File: src/rtl/ahb_slave_regfile.sv
// AHB-Lite responder holding REG_NUM little-endian 32-bit registers with
// programmable wait states, byte/halfword/word lanes and two-cycle ERROR.
module ahb_slave_regfile #(
  parameter int unsigned AHB_ADDR_WIDTH    = 32,
  parameter int unsigned SLAVE_SPACE_WIDTH = 10,
  parameter int unsigned REG_NUM           = 16,
  parameter int unsigned WAIT_STATES       = 0
) (
  input  logic                      ahb_clk_in,
  input  logic                      ahb_rstn_in,
  input  logic                      ahb_sel_in,
  input  logic [AHB_ADDR_WIDTH-1:0] ahb_addr_in,
  input  logic [1:0]                ahb_trans_in,
  input  logic                      ahb_write_in,
  input  logic [2:0]                ahb_size_in,
  input  logic [31:0]               ahb_wdata_in,
  input  logic                      ahb_ready_in,
  output logic                      ahb_readyout_out,
  output logic                      ahb_resp_out,
  output logic [31:0]               ahb_rdata_out
);

  localparam int unsigned OFF_W = SLAVE_SPACE_WIDTH;
  localparam int unsigned IDX_W = (REG_NUM > 1) ? $clog2(REG_NUM) : 1;
  localparam int unsigned CNT_W = 4;

  typedef enum logic [2:0] {
    ST_IDLE = 3'd0,
    ST_WAIT = 3'd1,
    ST_DONE = 3'd2,
    ST_ERR1 = 3'd3,
    ST_ERR2 = 3'd4
  } state_e;

  state_e             state_q;
  logic [CNT_W-1:0]   cnt_q;
  logic [IDX_W-1:0]   idx_q;
  logic [3:0]         be_q;
  logic               write_q;
  logic               readyout_q;
  logic               resp_q;
  logic [31:0]        regs_q [REG_NUM];

  logic [OFF_W-1:0]   offset_c;
  logic               accept_c;
  logic               illegal_c;
  logic [3:0]         be_c;
  logic               unused_c;

  assign offset_c = ahb_addr_in[OFF_W-1:0];
  assign accept_c = ahb_sel_in & ahb_ready_in & ahb_trans_in[1];
  assign unused_c = ^{ahb_addr_in[AHB_ADDR_WIDTH-1:OFF_W], ahb_trans_in[0]};

  // Address-phase legality: size, window range and natural alignment.
  always_comb begin
    illegal_c = 1'b0;
    if (ahb_size_in > 3'd2)
      illegal_c = 1'b1;
    if (32'(offset_c) >= 32'(REG_NUM * 4))
      illegal_c = 1'b1;
    if ((ahb_size_in == 3'd1) && offset_c[0])
      illegal_c = 1'b1;
    if ((ahb_size_in == 3'd2) && (offset_c[1:0] != 2'b00))
      illegal_c = 1'b1;
  end

  always_comb begin
    be_c = 4'b1111;
    case (ahb_size_in)
      3'd0:    be_c = 4'b0001 << offset_c[1:0];
      3'd1:    be_c = offset_c[1] ? 4'b1100 : 4'b0011;
      default: be_c = 4'b1111;
    endcase
  end

  // Response FSM, address-phase capture and register commit.
  always_ff @(posedge ahb_clk_in or negedge ahb_rstn_in) begin
    if (!ahb_rstn_in) begin
      state_q    <= ST_IDLE;
      cnt_q      <= '0;
      idx_q      <= '0;
      be_q       <= '0;
      write_q    <= 1'b0;
      readyout_q <= 1'b1;
      resp_q     <= 1'b0;
      for (int i = 0; i < int'(REG_NUM); i++)
        regs_q[i] <= '0;
    end else begin
      case (state_q)
        ST_WAIT: begin
          if (cnt_q == '0) begin
            state_q    <= ST_DONE;
            readyout_q <= 1'b1;
          end else begin
            cnt_q <= cnt_q - CNT_W'(1);
          end
        end
        ST_ERR1: begin
          state_q    <= ST_ERR2;
          readyout_q <= 1'b1;
          resp_q     <= 1'b1;
        end
        default: begin
          if ((state_q == ST_DONE) && write_q) begin
            for (int b = 0; b < 4; b++)
              if (be_q[b])
                regs_q[idx_q][8*b +: 8] <= ahb_wdata_in[8*b +: 8];
          end
          // The closing cycle of a transfer doubles as the next address phase.
          if (accept_c) begin
            idx_q   <= offset_c[IDX_W+1:2];
            be_q    <= be_c;
            write_q <= ahb_write_in;
            if (illegal_c) begin
              state_q    <= ST_ERR1;
              readyout_q <= 1'b0;
              resp_q     <= 1'b1;
            end else if (WAIT_STATES > 0) begin
              state_q    <= ST_WAIT;
              cnt_q      <= CNT_W'(WAIT_STATES - 1);
              readyout_q <= 1'b0;
              resp_q     <= 1'b0;
            end else begin
              state_q    <= ST_DONE;
              readyout_q <= 1'b1;
              resp_q     <= 1'b0;
            end
          end else begin
            state_q    <= ST_IDLE;
            write_q    <= 1'b0;
            readyout_q <= 1'b1;
            resp_q     <= 1'b0;
          end
        end
      endcase
    end
  end

  assign ahb_readyout_out = readyout_q;
  assign ahb_resp_out     = resp_q;
  assign ahb_rdata_out    = ((state_q == ST_DONE) && !write_q) ? regs_q[idx_q] : 32'h0;

endmodule
File: config.mk
export PLATFORM = asap7
export DESIGN_NAME = ahb_slave_regfile
export DESIGN_NICKNAME = d
export VERILOG_FILES = /design/src/rtl/ahb_slave_regfile.sv
export SDC_FILE = /design/constraint.sdc
export NUM_CORES = 1
export LEC_CHECK = 0
export ABC_CLOCK_PERIOD_IN_PS = 690
export CAP_MARGIN = 20
export CORE_UTILIZATION = 35
export CORNER = WC
export CTS_CLUSTER_SIZE = 28
export DETAILED_ROUTE_END_ITERATION = 12
export DONT_BUFFER_PORTS = 1
export PLACE_DENSITY = 0.61
export SLEW_MARGIN = 0
export SYNTH_ARGS = -nofsm -noshare
export SYNTH_HDL_FRONTEND = slang
export SYNTH_SLANG_ARGS = --single-unit
export TNS_END_PERCENT = 50
File: constraint.sdc
# times in ps, capacitances in fF
create_clock -name ahb_clk_in -period 690 [get_ports ahb_clk_in]
set_input_delay 138 -clock ahb_clk_in [delete_from_list [all_inputs] [get_ports ahb_clk_in]]
set_output_delay 138 -clock ahb_clk_in [all_outputs]
set_load 2 [all_outputs]
==> results.py, run 1 <==
metrics = {
    "floorplan": {
        "floorplan.rows": 126,
        "die_width_um": 36.18,
        "die_h_um": 36.18,
        "fp.dieArea_um2": 1309,
        "floorplan.initialDensity_pct": 35.21,
        "fp.coreArea_um2": 1161,
        "ioPinCount": 108,
    },
    "synthesis": {
        "ys_seq_area_share_pct": 49.14,
        "synth-warning-count": 1,
        "synth_area_leader_cell": "DFFASRHQNx1",
        "synth_area_um2": 408.8,
        "synth_seq_cells": 530,
        "yosys.area_share.adder_pct": 0,
        "synth_area_per_cell_um2": 0.1471,
        "post_synth_inst_count": 2779,
        "combinational_family_with_the_most_area_after_synthesis": "compound AO/OA/AOI/OAI gates",
        "post_synth_xor_area_fraction_pct": 0.07846,
        "post_synth_main_area_contributors": "DFFASRHQNx1 49%, NAND2x1 9.7%, AO21x1 7.1%",
        "synth_top_cell_area_share_pct": 49.14,
        "synth.lib_cells_used.distinct": 33,
        "synth-async-reset-ratio_pct": 100.0,
        "synth-compound-area-share_pct": 22.44,
        "synthFlopType": "DFFASRHQNx1",
        "post_synth_and_or_nand_nor_area_fraction_pct": 20.37,
    },
    "pwr": {
        "clockPowerShare_pct": 38.8,
        "power_per_cell_area_nw_per_um2": 3121,
        "seqPwrFrac_pct": 34.0,
        "netsw_uw": 488.4,
        "internal_power_uw": 907.4,
        "fin_total_pwr_uw": 1401,
        "power_switching_share_pct": 34.87,
        "power.ir.vdd_worst_v": 0.001954,
        "leakage_uw": 5.001,
        "combinational_cell_fraction_of_total_power_pct": 27.2,
    },
    "route": {
        "num_vias": 27070,
        "drt-pass1-iter-count": 4,
        "drt_iter0_drc": 679,
        "route.final.wire_length_um": 9492,
        "routed_via_density": 7.575,
        "wl_per_cell_um": 2.657,
        "drt_drc_violations_left": 0,
        "antenna_violating_nets_post_route": 0,
    },
    "timing": {
        "timing.final.max_slew_violations": 0,
        "slew-limit-headroom_pct": 6.744,
        "final.period_utilization_pct": 106.5,
        "report.final.setup_viol": 32,
        "rsz0062_at_grt": "true",
        "layout_setup_ws_ps": -44.74,
        "max_freq_mhz": 1361,
        "finalHoldViolations": 0,
        "worst-slew-pin-transition_ps": 298.4,
        "skew_ps": 15.92,
        "final_period_minus_worst_setup_slack_ps": 734.7,
    },
    "critical_path": {
        "number_of_stages_on_the_worst_setup_path": 7,
        "required_time_at_the_worst_slack_endpoint_ps": 552,
        "arrival_ps": 597,
        "reg2reg_slack_ps": 88,
        "cpMaxStageDelayCell": "DFFASRHQNx1",
        "critical_path_buffer_and_inverter_count": 4,
        "chain_of_cells_forming_the_critical_path": "BUFx6f > BUFx12f > INVx4 > BUFx10 > OA211x2 > OR4x1 > AO222x2",
        "r2r-start": "idx_q[0]",
        "timing_worst_setup_path_type": "flop to primary output",
        "worst_setup_ep_type": "primary output",
        "path_max_fanout": 18,
        "cpLargestDelayFamily": "buffers and inverters",
        "cp_slowest_stage_delay_ps": 87,
        "r2r_cells": 8,
        "crit_path_start_kind": "flop",
        "regToRegEndpoint": "regs_q[382]",
    },
    "grt": {
        "grt_max_degree": 156,
        "grt_pass1_vias": 23190,
        "globalRouteTotalUtil_pct": 8.546,
        "global_route.overflow_total": 0,
        "grt_first_pass_wirelength_um": 14100,
    },
    "final_layout": {
        "utilization_pct": 38.66,
        "nFillCells": 5564,
        "layout-drive-gt1-share_pct": 25.24,
        "finalNetCount": 3309,
        "flow.area_growth_from_synthesis_pct": 9.782,
        "finish.cell_count_without_fillers": 3573,
        "num_antenna_cells": 0,
    },
    "place": {
        "post-place-cells": 3437,
        "gp_congestion": 0.5487,
        "io_buffer_count": 0,
        "hpwlAfterDp_um": 5418,
    },
    "clock_network": {
        "clock-sinks": 530,
        "clock_tree.htree_level_count": 1,
        "cts_tree": "done",
        "cts-buffers-inserted": 31,
        "clk_pin_slew_worst_paths_ps": 25,
        "insertion_delay_ps": 151,
        "clock_tree.root_cell": "BUFx8",
        "clk_buf_depth": 3,
    },
    "status": {
        "run_status": "finished with violations",
        "failed_checks": "negative setup slack",
    },
    "hold_path": {
        "min-delay-path-class": "input port to asynchronous set/reset pin",
    },
    "flow_run": {
        "drv_cap": 0,
    },
}
## per-stage QoR
| stage | setup WS [ps] | instance area (um2) | TNS (ps) | hold WS [ps] |
|---|---|---|---|---|
| final | -44.74 | 448.8 | -1173 | 7.995 |
| after floorplan | 129.1 | 432.0 | 0 | 80.69 |
| after global placement | 19.17 | 423.4 | 0 | 85.01 |
| after global routing | -62.82 | 448.8 | -1857 | 3.727 |
| after detailed placement | 14.34 | 423.4 | 0 | 85.70 |
| after CTS | -45.05 | 448.0 | -1343 | 7.033 |
## synthesized netlist by cell type (43+ instances only)
library cell  count
BUFx2           111
NAND2x1         454
OR2x2            92
OA21x2          259
NOR2x1          265
OAI21x1          64
DFFASRHQNx1     530
OA211x2         192
OR4x1            43
BUFx3            73
INVx1           209
AO21x1          332
## worst reg2reg max path: stages, from the launching register on
cell and delay, ps:
DFFASRHQNx1 94, BUFx6f 39, BUFx3 39, BUFx3 76
NAND2x1 43, OR3x1 102, NOR2x2 104, NOR2x1 39
AO21x1 33
## per-layer routing
metal | routed length (um) | part of all wire (%) | track usage (%)
M7 | 0 | 0 | 0
M2 | 3741 | 39 | 21.67
M4 | 991 | 10 | 2.053
M5 | 141 | 1.5 | 0.8479
M3 | 4615 | 49 | 17.17
M6 | 1 | 0.011 | 0
## worst max-delay path by stage
stage | startpoint | end | slack [ps]
after floorplan | idx_q[2] | ahb_rdata_out[16] | 129
after detailed placement | idx_q[2] | ahb_rdata_out[8] | 14
after global placement | idx_q[2] | ahb_rdata_out[8] | 19
after CTS | idx_q[1] | ahb_rdata_out[20] | -45
final | idx_q[1] | ahb_rdata_out[30] | -45
after global routing | idx_q[1] | ahb_rdata_out[4] | -63
## registers in the layout, indices dropped and copies added, names as in the netlist
name / flops
regs_q: 512
write_q: 1
be_q: 4
idx_q: 4
ahb_readyout_out: 1
cnt_q: 4
ahb_resp_out: 1
state_q: 3
## cells in the final DEF (no fill, tap or decap), types with 9 or more instances in the layout
cell type,n
NAND2x1,449
OA211x2,192
NOR2x2,32
BUFx12f,16
BUFx16f,34
TIEHIx1,530
OA21x2,259
OR2x2,92
BUFx3,11
DFFASRHQNx1,530
BUFx8,12
NOR2x1,265
BUFx6f,9
AO21x1,332
INVx1,207
OAI21x1,64
BUFx2,64
AO222x2,32
OR4x1,43
BUFx10,9
## kinds of logic after synthesis
logic type	Yosys count
DFF	530
other	1
buffers and inverters	443
and+or+nand+nor	918
xor gates and xnor gates	2
AOI/OAI and AO/OA	885
## final cells by class
type	count	area, um2	share of cell area [%]
tie	530	23.18	5.165
sequential	530	200.9	44.76
clock buffer	44	11.72	2.612
timing repair inverter	3	0.3645	0.08121
multi-input combinational	1808	176.3	39.29
timing repair buffer	121	16.69	3.720
clock inverter	11	0.9914	0.2209
tap	316	9.215	2.053
inverter	210	9.404	2.095
## power groups by stage
stage | sequential (uW) | combinational, uW | clock (uW)
global route | 478 | 401 | 571
floorplan | 484 | 270 | 0
CTS | 476 | 379 | 551
global placement | 487 | 306 | 0
finish | 476 | 381 | 544
detailed placement | 487 | 307 | 0
## what timing repair did
item                                   in CTS  in global routing
endpoints found under the hold margin     602                  0
hold buffers                               39                  0
setup buffers                              17                  1
setup endpoints to repair                  32                 32
gates cloned                               23                  0
pin swaps                                  35                 15
(Power assumes the default switching activity.)
==> inputs of run 2 (changes only) <==
Settings changed: CTS_BUF_LIST set to BUFx16f_ASAP7_75t_R.
==> run 2 against run 1 <==
- the run still ends with negative setup slack unresolved
- sequential share of layout area increased by 0.37 points
- cell area decreased by 0.83%
- clock power decreased by 6.1%
- final cell count decreased by 1.0%
- critical endpoint unchanged
- highest routed layer is now M5
==> results.py, run 2 (synthesized netlist as in run 1, its figures left out) <==
metrics = {
    "clock_network": {
        "cts-buffers-inserted": 31,
        "clk_pin_slew_worst_paths_ps": 24,
        "insertion_delay_ps": 117,
        "cts_tree": "done",
        "clock-sinks": 530,
        "clk_buf_depth": 3,
        "clock_tree.htree_level_count": 1,
        "clock_tree.root_cell": "BUFx16f",
    },
    "route": {
        "drt-pass1-iter-count": 6,
        "routed_via_density": 7.612,
        "wl_per_cell_um": 2.680,
        "antenna_violating_nets_post_route": 0,
        "num_vias": 26920,
        "route.final.wire_length_um": 9478,
        "drt_drc_violations_left": 0,
        "drt_iter0_drc": 598,
    },
    "grt": {
        "grt_pass1_vias": 23070,
        "globalRoutem4Util_pct": 2.152,
        "grt_max_degree": 156,
        "global_route.overflow_total": 0,
        "global_route.usage.m2_pct": 21.33,
        "busiest_layer": "M2",
        "global_route.usage.m3_pct": 17.06,
        "grt_first_pass_wirelength_um": 14000,
        "globalRouteTotalUtil_pct": 8.499,
    },
    "timing": {
        "layout_setup_ws_ps": -9.587,
        "slew-limit-headroom_pct": 7.920,
        "report.final.setup_viol": 24,
        "rsz0062_at_grt": "true",
        "final.period_utilization_pct": 101.4,
        "max_freq_mhz": 1429,
        "worst-slew-pin-transition_ps": 294.7,
        "finalHoldViolations": 0,
        "timing.final.max_slew_violations": 0,
        "timing.hold.ws_ps": 21.86,
        "final_period_minus_worst_setup_slack_ps": 699.6,
        "skew_ps": 11.78,
    },
    "final_layout": {
        "num_antenna_cells": 0,
        "largest_register_ff_count": 512,
        "layout-drive-gt1-share_pct": 24.32,
        "post-route-cell-area_um2": 445.1,
        "flow.area_growth_from_synthesis_pct": 8.877,
        "mostFrequentLayoutCells": "530 x DFFASRHQNx1, 530 x TIEHIx1, 449 x NAND2x1, 332 x AO21x1, 265 x NOR2x1",
        "finalNetCount": 3272,
        "register_bank_with_the_most_flops": "regs_q",
    },
    "status": {
        "run_status": "finished with violations",
        "failed_checks": "negative setup slack",
    },
    "place": {
        "hpwlAfterDp_um": 5418,
        "io_buffer_count": 0,
        "gp_congestion": 0.5487,
        "dpl_cell_area_um2": 423.4,
    },
    "flow_run": {
        "drv_cap": 0,
    },
    "critical_path": {
        "r2r-start": "idx_q[0]",
        "required_time_at_the_worst_slack_endpoint_ps": 552,
        "path_max_fanout": 18,
        "timing_worst_setup_path_type": "flop to primary output",
        "arrival_ps": 562,
        "worst_setup_ep_type": "primary output",
        "crit_path_start_kind": "flop",
        "timing.critical_path.from": "idx_q[1]",
    },
    "floorplan": {
        "floorplan.rows": 126,
        "ioPinCount": 108,
        "die_width_um": 36.18,
        "fp.coreArea_um2": 1161,
        "fp.dieArea_um2": 1309,
        "die_h_um": 36.18,
        "floorplan.initialDensity_pct": 35.21,
    },
    "pwr": {
        "leakage_uw": 4.944,
        "power.ir.vdd_worst_v": 0.002048,
        "power_per_cell_area_nw_per_um2": 3045,
        "fin_total_pwr_uw": 1355,
    },
    "hold_path": {
        "min-delay-path-class": "input port to asynchronous set/reset pin",
    },
}
run 2: changes by cell type in the layout (fill, tap and decap cells not counted):
cell,delta
BUFx2,-41
INVx2,+11
BUFx8,-9
BUFx10,-5
BUFx16f,+3
AND2x4,-2
INVx1,+2
AND2x2,+1
AND2x6,+1
BUFx4,+1
BUFx4f,+1
run 2: worst max-delay path: stages, from the launching register on:
cell	delay, ps
DFFASRHQNx1	87
BUFx6f	37
BUFx12f	36
INVx4	30
BUFx10	51
OA211x2	55
OR4x1	64
AO222x2	75
run 2: per-layer routing:
metal | wire length (um) | up-vias
M1 | - | 9522
M2 | 3732 | 15770
M5 | 171 | 0
M3 | 4578 | 1495
M4 | 996 | 126
M6 | 0 | 0
M7 | 0 | -
run 2: area by class of cell:
| cell class | count | area (um2) |
|---|---|---|
| Timing Repair inverter | 3 | 0.3645 |
| Timing Repair Buffer | 84 | 14.07 |
| Clock inverter | 24 | 1.720 |
| Fill cell | 5529 | 715.9 |
| Tap cell | 316 | 9.215 |
| Clock buffer | 31 | 9.944 |
| Tie cell | 530 | 23.18 |
| Sequential cell | 530 | 200.9 |
| Multi-Input combinational cell | 1808 | 176.3 |
| Inverter | 210 | 9.404 |
run 2: timing repair:
item / in CTS / in global routing
hold buffers: 1 / 0
endpoints found under the setup margin: 32 / 32
cloned: 23 / 1
hold endpoints to repair: 85 / 0
setup buffers: 17 / 1
pin swaps: 35 / 17
run 2: through the flow:
stage	setup slack (ps)	utilization (%)	setup TNS [ps]	cells
final	-9.587	38.34	-80.26	3536
after global placement	19.17	36.46	0	3437
after floorplan	129.1	-	0	3308
after CTS	-9.576	38.26	-208.4	3533
after global routing	-24.07	38.34	-615.9	3536
after detailed placement	14.34	36.46	0	3437
run 2: final timing paths:
check	slack, ps	endpoint	cells after the start
worst max-delay path	-10	ahb_rdata_out[30]	7
worst min-delay path	22	regs_q[460]	1
worst max register to register	88	regs_q[382]	8
worst min register to register	86	ahb_readyout_out	1
max in group asynchronous	415	regs_q[258]	2
min in group ahb_clk_in	23	write_q	1
run 2: power by group:
part | leakage [uW] | internal [uW] | switching, uW
clock network | 0.244 | 251 | 260
registers | 0.968 | 452 | 23.2
logic | 3.73 | 167 | 197
total | 4.94 | 871 | 480
==> inputs of run 3 (changes only) <==
--- a/config.mk
+++ b/config.mk
@@ -15,2 +15,3 @@
 export DONT_BUFFER_PORTS = 1
+export GPL_TIMING_DRIVEN = 0
 export PLACE_DENSITY = 0.61
==> constraint.sdc (replaced) <==
# times in ps, capacitances in fF
create_clock -name ahb_clk_in -period 690 [get_ports ahb_clk_in]
set_input_delay 103.5 -clock ahb_clk_in [delete_from_list [all_inputs] [get_ports ahb_clk_in]]
set_output_delay 103.5 -clock ahb_clk_in [all_outputs]
set_load 10 [all_outputs]
==> run 3 against run 2 <==
- the run ends with max-slew violations, negative setup slack unresolved
- global-route usage grew 2.9 points
- critical path depth stayed put
- via count grew 14%
- wire length is 36% higher
==> results.py, run 3 (synthesized netlist as in run 1, its figures left out) <==
metrics = {
    "clock_network": {
        "clk_pin_slew_worst_paths_ps": 24,
        "clk_buf_depth": 3,
        "clock-sinks": 530,
        "clock_tree.root_cell": "BUFx16f",
        "cts_tree": "done",
        "clock_tree.htree_level_count": 1,
        "insertion_delay_ps": 118,
        "cts-buffers-inserted": 31,
    },
    "floorplan": {
        "fp.coreArea_um2": 1161,
        "die_width_um": 36.18,
        "floorplan.initialDensity_pct": 35.21,
        "floorplan.rows": 126,
        "ioPinCount": 108,
        "die_h_um": 36.18,
        "fp.dieArea_um2": 1309,
    },
    "timing": {
        "final.period_utilization_pct": 105.3,
        "skew_ps": 11.55,
        "worst-slew-pin-transition_ps": 371.9,
        "layout_setup_ws_ps": -36.70,
        "rsz0062_at_grt": "true",
        "slew-limit-headroom_pct": -16.23,
        "timing.hold.ws_ps": 12.49,
        "finalHoldViolations": 0,
        "timing.final.max_slew_violations": 38,
        "final_period_minus_worst_setup_slack_ps": 726.7,
        "report.final.setup_viol": 32,
        "max_freq_mhz": 1376,
    },
    "critical_path": {
        "critical_path_buffer_and_inverter_count": 3,
        "crit_path_start_kind": "flop",
        "path_max_fanout": 10,
        "worst_setup_ep_type": "primary output",
        "chain_of_cells_forming_the_critical_path": "INVx2 > BUFx6f > BUFx12f > NAND2x1 > OA211x2 > OR4x1 > AO222x2",
        "arrival_ps": 623,
        "timing_worst_setup_path_type": "flop to primary output",
        "required_time_at_the_worst_slack_endpoint_ps": 587,
        "cp_slowest_stage_delay_ps": 122,
        "cpMaxStageDelayCell": "DFFASRHQNx1",
        "cpLargestDelayFamily": "compound AO/OA/AOI/OAI gates",
    },
    "grt": {
        "busiest_layer": "M2",
        "globalRouteTotalUtil_pct": 11.43,
        "grt_first_pass_wirelength_um": 17560,
        "global_route.usage.m2_pct": 28.08,
        "global_route.overflow_total": 0,
        "global_route.usage.m3_pct": 21.39,
        "globalRoutem4Util_pct": 4.541,
        "grt_max_degree": 157,
        "grt_pass1_vias": 24820,
    },
    "place": {
        "dpl_cell_area_um2": 442.9,
        "io_buffer_count": 0,
        "gp_congestion": 0.6099,
        "post-place-cells": 3628,
        "hpwlAfterDp_um": 8670,
    },
    "route": {
        "num_vias": 30570,
        "wl_per_cell_um": 3.444,
        "antenna_violating_nets_post_route": 0,
        "dr_wl_m4_um": 1870,
        "wl_m2_um": 4766,
        "drt-pass1-iter-count": 6,
        "drt_drc_violations_left": 0,
        "routed_via_density": 8.173,
        "route.final.wire_length_um": 12880,
        "detail_route_m3_wl_um": 5836,
        "drt_iter0_drc": 852,
    },
    "final_layout": {
        "finalNetCount": 3476,
        "register_bank_with_the_most_flops": "regs_q",
        "post-route-cell-area_um2": 467.0,
        "flow.area_growth_from_synthesis_pct": 14.23,
        "mostFrequentLayoutCells": "530 x DFFASRHQNx1, 530 x TIEHIx1, 452 x NAND2x1, 332 x AO21x1, 264 x NOR2x1",
        "largest_register_ff_count": 512,
        "finish.cell_count_without_fillers": 3740,
        "num_antenna_cells": 0,
        "layout-drive-gt1-share_pct": 28.68,
    },
    "hold_path": {
        "min-delay-path-class": "input port to asynchronous set/reset pin",
    },
    "status": {
        "failed_checks": "max-slew violations, negative setup slack",
        "run_status": "finished with violations",
    },
    "flow_run": {
        "drv_cap": 0,
    },
    "pwr": {
        "power.ir.vdd_worst_v": 0.002532,
        "fin_total_pwr_uw": 1448,
        "power_per_cell_area_nw_per_um2": 3101,
        "leakage_uw": 5.536,
    },
}
run 3: changes by cell type in the layout (fill, tap and decap cells not counted), moves of 6 or more:
cell / delta
BUFx6f: +39
BUFx4f: +18
BUFx16f: -6
BUFx12f: +28
BUFx3: +70
BUFx2: +69
run 3: layout make-up:
cell class | instances | area [um2]
Clock inverter | 24 | 1.502
Fill cell | 5669 | 694.0
Buffer | 233 | 30.79
Tap cell | 316 | 9.215
Clock buffer | 31 | 9.944
Multi-Input combinational cell | 1805 | 175.7
Timing Repair Buffer | 61 | 6.532
Inverter | 210 | 9.244
Tie cell | 530 | 23.18
Sequential cell | 530 | 200.9
run 3: what timing repair did:
action	4_1_cts	5_1_grt
cloned	1	3
setup buffers	4	11
gates resized for setup	184	46
hold buffers	37	0
pin swaps	17	15
endpoints found under the setup margin	32	32
endpoints found under the hold margin	263	0
run 3: layer usage:
metal,share of wire [%],vias to the layer above
M4,15,250
M5,2.8,16
M7,0.016,-
M1,-,9927
M3,45,2653
M6,0.30,2
M2,37,17720
run 3: worst paths after layout:
check	startpoint	to	slack [ps]	depth (start not counted)
max	idx_q[1]	ahb_rdata_out[0]	-37	7
min	ahb_rstn_in	regs_q[157]	12	2
max reg2reg	idx_q[0]	regs_q[367]	104	9
min reg2reg	ahb_readyout_out	ahb_readyout_out	86	1
max in group asynchronous	ahb_rstn_in	regs_q[166]	288	5
min in group ahb_clk_in	ahb_addr_in[1]	be_q[3]	13	2
run 3: report_power, final:
group	internal [uW]	switching [uW]
clock network	249	257
registers	452	24.6
logic	187	272
total	889	554
run 3: worst register-to-register path: cells and delay by family (launching register included):
family | cells | stage delay (ps)
flops | 1 | 112
buf+inv | 4 | 181
compound gates | 1 | 26
simple gates | 4 | 229
run 3: through the flow:
stage	setup WS, ps	utilization, %	TNS (ps)
after floorplan	136.0	-	0
after global placement	-10.87	38.00	-43.04
after detailed placement	-10.16	38.15	-38.79
after CTS	-31.87	39.88	-837.4
after global routing	-39.66	40.22	-1056
final	-36.70	40.22	-901.1
